File: src/rtl/reg_writeback_unit_if.sv
// Bundle of the writeback unit's datapath and handshake signals:
// ALU result input, load issue/return, decode read queries and the
// register-file write port. "master" is the pipeline/testbench side,
// "slave" is the writeback unit itself.
interface reg_writeback_unit_if;
  // ALU writeback (never back-pressured)
  logic        alu_valid;
  logic [4:0]  alu_reg;
  logic [31:0] alu_data;
  // Load issue from decode
  logic        load_issue;
  logic [4:0]  load_issue_reg;
  logic        issue_ready;
  // Load data return
  logic        load_valid;
  logic [4:0]  load_reg;
  logic [31:0] load_data;
  logic        load_ready;
  // Decode pending queries
  logic [4:0]  read_reg1;
  logic [4:0]  read_reg2;
  logic        pending_a;
  logic        pending_b;
  // Register file write port
  logic [4:0]  write_reg;
  logic        write_enable;
  logic [31:0] write_data;

  modport master (
    output alu_valid, alu_reg, alu_data,
    output load_issue, load_issue_reg,
    input  issue_ready,
    output load_valid, load_reg, load_data,
    input  load_ready,
    output read_reg1, read_reg2,
    input  pending_a, pending_b,
    input  write_reg, write_enable, write_data
  );

  modport slave (
    input  alu_valid, alu_reg, alu_data,
    input  load_issue, load_issue_reg,
    output issue_ready,
    input  load_valid, load_reg, load_data,
    output load_ready,
    input  read_reg1, read_reg2,
    output pending_a, pending_b,
    output write_reg, write_enable, write_data
  );
endinterface

File: src/rtl/reg_writeback_unit.sv
// Register-file write-side initiator. Merges the in-order ALU writeback
// (always highest priority) with variable-latency load returns buffered
// in an in-order FIFO, and keeps per-register outstanding-load counters
// so decode can stall reads of registers whose load is still in flight.
// DEPTH must be a power of two in 2..16 so the FIFO pointers wrap freely.
module reg_writeback_unit #(
  parameter int DEPTH = 4,
  parameter int CNT_W = 3
) (
  input  logic                       clk,
  input  logic                       reset,
  input  logic                       clk_enable,
  reg_writeback_unit_if.slave        bus,
  output logic [$clog2(DEPTH):0]     fifo_count
);

  localparam int AW = $clog2(DEPTH);
  localparam logic [AW:0]      DEPTH_CNT = (AW + 1)'(DEPTH);
  localparam logic [AW:0]      COUNT_ONE = (AW + 1)'(1);
  localparam logic [AW-1:0]    PTR_ONE   = AW'(1);
  localparam logic [CNT_W-1:0] CNT_MAX   = {CNT_W{1'b1}};
  localparam logic [CNT_W-1:0] CNT_ONE   = CNT_W'(1);

  // Load FIFO storage and bookkeeping
  logic [4:0]  fifo_reg  [DEPTH];
  logic [31:0] fifo_data [DEPTH];
  logic [AW-1:0] rd_ptr;
  logic [AW-1:0] wr_ptr;
  logic [AW:0]   count;

  // Outstanding-load counters, one per architectural register
  logic [CNT_W-1:0] cnt [32];

  // Registered write port
  logic        wb_enable;
  logic [4:0]  wb_reg;
  logic [31:0] wb_data;

  // Per-cycle decisions
  logic        load_ready;
  logic        load_accept;
  logic        load_nonzero;
  logic        alu_sel;
  logic        fifo_empty;
  logic        pop;
  logic        bypass;
  logic        push;
  logic        sel_en;
  logic [4:0]  sel_reg;
  logic [31:0] sel_data;
  logic        dec;
  logic [4:0]  dec_reg;
  logic        inc;
  logic [31:0] inc_vec;
  logic [31:0] dec_vec;

  // Handshake qualification: nothing completes while the block is frozen
  always_comb begin
    load_ready   = clk_enable && (count < DEPTH_CNT);
    load_accept  = bus.load_valid && load_ready;
    load_nonzero = (bus.load_reg != 5'd0);
    alu_sel      = bus.alu_valid && (bus.alu_reg != 5'd0);
    fifo_empty   = (count == '0);
  end

  // Write-port arbitration: ALU first, then FIFO head, then direct bypass
  always_comb begin
    sel_en   = 1'b0;
    sel_reg  = 5'd0;
    sel_data = 32'd0;
    pop      = 1'b0;
    bypass   = 1'b0;
    if (clk_enable) begin
      if (alu_sel) begin
        sel_en   = 1'b1;
        sel_reg  = bus.alu_reg;
        sel_data = bus.alu_data;
      end else if (!fifo_empty) begin
        pop      = 1'b1;
        sel_en   = 1'b1;
        sel_reg  = fifo_reg[rd_ptr];
        sel_data = fifo_data[rd_ptr];
      end else if (load_accept && load_nonzero) begin
        bypass   = 1'b1;
        sel_en   = 1'b1;
        sel_reg  = bus.load_reg;
        sel_data = bus.load_data;
      end else begin
        sel_en   = 1'b0;
      end
    end else begin
      sel_en = 1'b0;
    end
    // Loads to $0 are swallowed; a bypassed load must not also be queued
    push = load_accept && load_nonzero && !bypass;
  end

  // Scoreboard update requests: one increment (issue) and one decrement
  // (load write selected) per cycle at most
  always_comb begin
    dec     = pop || bypass;
    dec_reg = pop ? fifo_reg[rd_ptr] : bus.load_reg;
    inc     = clk_enable && bus.load_issue &&
              (bus.load_issue_reg != 5'd0) &&
              (cnt[bus.load_issue_reg] != CNT_MAX);
    if (inc) begin
      inc_vec = 32'd1 << bus.load_issue_reg;
    end else begin
      inc_vec = 32'd0;
    end
    if (dec && (cnt[dec_reg] != '0)) begin
      dec_vec = 32'd1 << dec_reg;
    end else begin
      dec_vec = 32'd0;
    end
  end

  // FIFO pointers, occupancy and entry storage
  always_ff @(posedge clk) begin
    if (reset) begin
      rd_ptr <= '0;
      wr_ptr <= '0;
      count  <= '0;
      for (int i = 0; i < DEPTH; i++) begin
        fifo_reg[i]  <= 5'd0;
        fifo_data[i] <= 32'd0;
      end
    end else if (clk_enable) begin
      if (push) begin
        fifo_reg[wr_ptr]  <= bus.load_reg;
        fifo_data[wr_ptr] <= bus.load_data;
        wr_ptr            <= wr_ptr + PTR_ONE;
      end
      if (pop) begin
        rd_ptr <= rd_ptr + PTR_ONE;
      end
      case ({push, pop})
        2'b10:   count <= count + COUNT_ONE;
        2'b01:   count <= count - COUNT_ONE;
        default: count <= count;
      endcase
    end
  end

  // Outstanding-load counters; simultaneous inc/dec of one register cancels
  always_ff @(posedge clk) begin
    if (reset) begin
      for (int i = 0; i < 32; i++) begin
        cnt[i] <= '0;
      end
    end else if (clk_enable) begin
      for (int i = 0; i < 32; i++) begin
        case ({inc_vec[i], dec_vec[i]})
          2'b10:   cnt[i] <= cnt[i] + CNT_ONE;
          2'b01:   cnt[i] <= cnt[i] - CNT_ONE;
          default: cnt[i] <= cnt[i];
        endcase
      end
    end
  end

  // Registered register-file write port; holds while frozen
  always_ff @(posedge clk) begin
    if (reset) begin
      wb_enable <= 1'b0;
      wb_reg    <= 5'd0;
      wb_data   <= 32'd0;
    end else if (clk_enable) begin
      wb_enable <= sel_en;
      if (sel_en) begin
        wb_reg  <= sel_reg;
        wb_data <= sel_data;
      end
    end
  end

  assign bus.load_ready   = load_ready;
  assign bus.issue_ready  = clk_enable && (cnt[bus.load_issue_reg] != CNT_MAX);
  assign bus.pending_a    = (bus.read_reg1 != 5'd0) && (cnt[bus.read_reg1] != '0);
  assign bus.pending_b    = (bus.read_reg2 != 5'd0) && (cnt[bus.read_reg2] != '0);
  assign bus.write_enable = wb_enable;
  assign bus.write_reg    = wb_reg;
  assign bus.write_data   = wb_data;
  assign fifo_count       = count;

endmodule

File: src/flat_wrapper.sv
// flat-port wrapper written by rule: the top's interface ports become plain ports
module reg_writeback_unit_flat 
#(
  parameter int DEPTH = 4,
  parameter int CNT_W = 3
)
  (clk, reset, clk_enable, fifo_count, bus_alu_valid, bus_alu_reg, bus_alu_data, bus_load_issue, bus_load_issue_reg, bus_issue_ready, bus_load_valid, bus_load_reg, bus_load_data, bus_load_ready, bus_read_reg1, bus_read_reg2, bus_pending_a, bus_pending_b, bus_write_reg, bus_write_enable, bus_write_data);
  reg_writeback_unit_if bus_i ();
  input  logic clk;
  input  logic reset;
  input  logic clk_enable;
  output logic [$clog2(DEPTH):0] fifo_count;
  input wire logic [$bits(bus_i.alu_valid)-1:0] bus_alu_valid;
  input wire logic [$bits(bus_i.alu_reg)-1:0] bus_alu_reg;
  input wire logic [$bits(bus_i.alu_data)-1:0] bus_alu_data;
  input wire logic [$bits(bus_i.load_issue)-1:0] bus_load_issue;
  input wire logic [$bits(bus_i.load_issue_reg)-1:0] bus_load_issue_reg;
  output wire logic [$bits(bus_i.issue_ready)-1:0] bus_issue_ready;
  input wire logic [$bits(bus_i.load_valid)-1:0] bus_load_valid;
  input wire logic [$bits(bus_i.load_reg)-1:0] bus_load_reg;
  input wire logic [$bits(bus_i.load_data)-1:0] bus_load_data;
  output wire logic [$bits(bus_i.load_ready)-1:0] bus_load_ready;
  input wire logic [$bits(bus_i.read_reg1)-1:0] bus_read_reg1;
  input wire logic [$bits(bus_i.read_reg2)-1:0] bus_read_reg2;
  output wire logic [$bits(bus_i.pending_a)-1:0] bus_pending_a;
  output wire logic [$bits(bus_i.pending_b)-1:0] bus_pending_b;
  output wire logic [$bits(bus_i.write_reg)-1:0] bus_write_reg;
  output wire logic [$bits(bus_i.write_enable)-1:0] bus_write_enable;
  output wire logic [$bits(bus_i.write_data)-1:0] bus_write_data;
  assign bus_i.alu_valid = bus_alu_valid;
  assign bus_i.alu_reg = bus_alu_reg;
  assign bus_i.alu_data = bus_alu_data;
  assign bus_i.load_issue = bus_load_issue;
  assign bus_i.load_issue_reg = bus_load_issue_reg;
  assign bus_issue_ready = bus_i.issue_ready;
  assign bus_i.load_valid = bus_load_valid;
  assign bus_i.load_reg = bus_load_reg;
  assign bus_i.load_data = bus_load_data;
  assign bus_load_ready = bus_i.load_ready;
  assign bus_i.read_reg1 = bus_read_reg1;
  assign bus_i.read_reg2 = bus_read_reg2;
  assign bus_pending_a = bus_i.pending_a;
  assign bus_pending_b = bus_i.pending_b;
  assign bus_write_reg = bus_i.write_reg;
  assign bus_write_enable = bus_i.write_enable;
  assign bus_write_data = bus_i.write_data;
  reg_writeback_unit #(.DEPTH(DEPTH), .CNT_W(CNT_W)) u_core (.clk(clk), .reset(reset), .clk_enable(clk_enable), .bus(bus_i), .fifo_count(fifo_count));
endmodule
File: config.mk
export PLATFORM = asap7
export DESIGN_NAME = reg_writeback_unit_flat
export DESIGN_NICKNAME = d
export VERILOG_FILES = /design/src/rtl/reg_writeback_unit_if.sv /design/src/rtl/reg_writeback_unit.sv /design/src/flat_wrapper.sv
export SDC_FILE = /design/constraint.sdc
export NUM_CORES = 1
export LEC_CHECK = 0
export BUFFER_PORTS_ARGS = -buffer_cell BUFx2_ASAP7_75t_R
export CAP_MARGIN = 25
export CORE_MARGIN = 1
export CORE_UTILIZATION = 63
export CORNER = TC
export CTS_BUF_LIST = BUFx8_ASAP7_75t_R
export DETAILED_ROUTE_END_ITERATION = 10
export GPL_TIMING_DRIVEN = 0
export PLACE_DENSITY = 0.92
export REMOVE_ABC_BUFFERS = 1
export SLEW_MARGIN = 40
export SYNTH_ARGS = -nofsm -noshare
export SYNTH_HDL_FRONTEND = slang
export SYNTH_SLANG_ARGS = --single-unit
File: constraint.sdc
# times in ps, capacitances in fF
create_clock -name clk -period 580 [get_ports clk]
set_input_delay 174 -clock clk [delete_from_list [all_inputs] [get_ports clk]]
set_output_delay 174 -clock clk [all_outputs]
set_load 2 [all_outputs]
==> results.py <==
metrics = {
    "route": {
        "vias": 21926,
        "avgViaCountPerCell": 8.76,
        "m4_length_um": 1070,
        "drt_iter0_drc": 709,
        "drc": 0,
        "drt_wl_total_um": 6640,
        "ant_nets": 0,
        "wl_m2_um": 1960,
        "post_drt_wl_per_cell_um": 2.65,
        "m3WireLength_um": 3400,
        "first_pass_iters": 6,
    },
    "power_and_ir_drop": {
        "share_comb_of_total_power_pct": 17.3,
        "p_int_mw": 1.04,
        "power.clock.fraction_pct": 37.5,
        "power_mw": 1.42,
        "p_seq_share_pct": 45.2,
        "switchingPower_mw": 0.377,
        "ir_drop_mv": 2.27,
        "powerDensity_mw_per_mm2": 4780,
        "p_leak_nw": 309,
        "swShare_pct": 26.6,
    },
    "floorplan": {
        "io_pins": 140,
        "die_w_um": 22.8,
        "core_area_sq_um": 424,
        "dieArea_sq_um": 518,
        "fp-row-count": 76,
        "dieHeight_um": 22.8,
        "initial_core_util_pct": 63.9,
    },
    "placed_design": {
        "hpwl_um": 4370,
        "placed_area_sq_um": 283,
        "portBuffers": 139,
        "place_congestion": 0.600,
    },
    "sta": {
        "rsz0062_at_grt": "true",
        "slew-limit-headroom_pct": 50.1,
        "worst_pin_slew_ps": 160,
        "max_freq_mhz": 1720,
        "fin_crit_sh_pct": 100,
        "hold_violations": 0,
        "finalCriticalPeriod_ps": 581,
        "skew_ps": 6.01,
        "finalSetupViolations": 2,
        "fin_ws_ps": -0.937,
        "drv_slew": 0,
        "tns_ps": -1.65,
    },
    "worst_setup_path": {
        "end_kind": "primary output",
        "cp-start-kind": "input port",
        "arrival_ps": 407,
        "crit_chain": "BUFx2 > INVx2 > OA21x2 > AO32x1 > OA211x2 > NOR3x1 > BUFx3",
        "max_stage_delay_ps": 44,
        "critPathMaxFanout": 17,
        "cpLargestDelayFamily": "compound AO/OA/AOI/OAI gates",
        "cp.required_ps": 406,
        "crit_buf_inv": 3,
        "critPathSlowestCell": "BUFx2",
        "rrSetupSlack_ps": 18,
        "path_class": "input port to primary output",
    },
    "synthesis": {
        "ys_types": 54,
        "yosysWarnings": 1,
        "ys_seq_elements": 291,
        "syn_avg_cell_area_sq_um": 0.121,
        "seq_area_frac_synth_pct": 31.3,
        "netlist_area_sq_um": 271,
        "netlist_instances": 2241,
    },
    "run": {
        "cap_violations": 0,
    },
    "final_layout": {
        "regArea_sq_um": 84.9,
        "mostFrequentLayoutCell": "DFFHQNx1",
        "drive_gt1_share_pct": 36.6,
        "mostFrequentLayoutCells": "289 x DFFHQNx1, 218 x INVx1, 175 x OA21x2",
        "n_antenna_cell": 0,
        "area_delta_synth_final_pct": 9.32,
        "top_register": "u_core.fifo_data",
        "multi_input_comb_area_sq_um": 163,
        "fillers": 1766,
        "nNetsFinal": 2419,
        "largest_register_ff_count": 128,
        "post-route-util_pct": 69.9,
        "design_area_sq_um": 297,
    },
    "cts": {
        "ctsRootBufferMaster": "BUFx8",
        "path_clk_slew_ps": 16,
        "cts_made_buffers": 36,
        "cts_tree": "built",
        "clockBufferDepth": 3,
        "cts_sinks": 291,
        "clk-insertion-delay-late_ps": 85,
        "cts_htree_levels": 2,
    },
    "grt": {
        "grtUsageTotal_pct": 14.9,
        "grt_pass1_wl_um": 10200,
        "grt-ovfl-total": 0,
        "grt_max_degree": 60,
        "first_global_vias": 20200,
    },
    "outcome": {
        "failed_checks": "negative setup slack",
        "outcome": "finished, violations left",
    },
    "worst_hold_path": {
        "hp-class": "flop to flop",
    },
}
==> worst paths after layout <==
| path | to | depth (start not counted) | startpoint |
|---|---|---|---|
| worst max-delay path | bus_issue_ready | 7 | bus_load_issue_reg[2] |
| worst min-delay path | u_core.cnt[0][2]$_SDFFCE_PN0P_ | 1 | u_core.cnt[0][2]$_SDFFCE_PN0P_ |
| worst max register to register | u_core.cnt[10][2]$_SDFFCE_PN0P_ | 12 | flop |
| worst min register to register | u_core.cnt[0][2]$_SDFFCE_PN0P_ | 1 | u_core.cnt[0][2]$_SDFFCE_PN0P_ |
==> stage by stage <==
stage	cells	hold WS [ps]	setup slack, ps
2_1_floorplan	2061	56.6	-401
3_3_place_gp	2352	59.6	-1366
3_5_place_dp	2415	61.8	-214
4_1_cts	2488	61.7	-20.8
5_1_grt	2504	64.1	-1.65
6_report	2504	62.0	-0.937
==> logic make-up after synthesis <==
group                     synth area share, %
AOI/OAI and AO/OA                        33.1
xor gates and xnor gates                 2.34
buffers and inverters                    8.68
and+or+nand+nor                          24.6
DFF                                      31.3
==> cells in the mapped netlist, drive strengths merged <==
cell | count | area share [%]
OR4 | 32 | 1.2
OA221 | 3 | 0.26
XOR2 | 8 | 0.47
AND3 | 79 | 2.6
AO32 | 15 | 0.64
OR3 | 116 | 3.7
OA31 | 1 | 0.081
XNOR2 | 31 | 1.9
NAND3 | 8 | 0.47
OA21 | 175 | 6.6
AO222 | 1 | 0.064
AOI22 | 3 | 0.16
AOI221 | 1 | 0.075
OA222 | 2 | 0.13
OA33 | 2 | 0.11
AOI211 | 18 | 1.2
NOR3 | 15 | 0.89
INV | 216 | 3.5
NAND2 | 150 | 4.9
AO22 | 1 | 0.048
AO211 | 4 | 0.34
OAI21 | 145 | 6.2
OAI22 | 7 | 0.38
AO21 | 159 | 5.1
BUF | 180 | 5.2
AO33 | 1 | 0.054
AO31 | 1 | 0.086
DFFHQN | 291 | 31
AOI21 | 40 | 1.7
OR2 | 67 | 2.2
OA211 | 166 | 7.1
NOR2 | 98 | 3.2
AND2 | 92 | 3.0
OR5 | 10 | 0.44
OA22 | 9 | 0.48
AND4 | 38 | 1.4
AND5 | 14 | 0.60
AO221 | 42 | 2.3
==> worst reg2reg max path, stage delays in order, from the launching register on <==
cell and delay [ps]:
DFFHQNx3 82, BUFx16f 34, INVx4 32, BUFx16f 34, AOI211x1 43, OR5x2 73
AND2x4 39, OA222x2 36, AO21x2 46, OR3x2 52, AND4x2 27, OR3x1 32
AOI21x1 13
==> per-layer routing <==
metal  GRT usage, %  share of wire, %  vias up
M6                0             0.090        0
M4             5.07                16      256
M3             32.5                51     2063
M2             31.6                29    11517
M7                0                 0        -
M1                -                 -     8083
M5             3.15               3.1        7
==> power by group through the flow <==
stage	clock (mW)	combinational, mW	sequential [mW]
final	0.532	0.245	0.641
after global placement	0	0.217	0.661
after CTS	0.529	0.236	0.642
after detailed placement	0	0.230	0.661
after floorplan	0	0.150	0.659
after global routing	0.550	0.252	0.642
==> what timing repair did <==
| item | 4_1_cts | 5_1_grt |
|---|---|---|
| cloned | 0 | 3 |
| setup buffers | 7 | 13 |
| hold endpoints to repair | 0 | 0 |
| resized for setup | 33 | 18 |
| pin swaps | 2 | 12 |
| endpoints found under the setup margin | 99 | 37 |
| hold buffers | 0 | 0 |
==> final cells by class <==
cell class / instances / area share, %
Timing Repair Buffer: 224 / 8.21
Inverter: 216 / 3.36
Sequential cell: 291 / 28.6
Tap cell: 152 / 1.49
Multi-Input combinational cell: 1554 / 55.0
Clock buffer: 52 / 3.07
Clock inverter: 14 / 0.260
Timing Repair inverter: 1 / 0.0295
(Power assumes the default switching activity.)
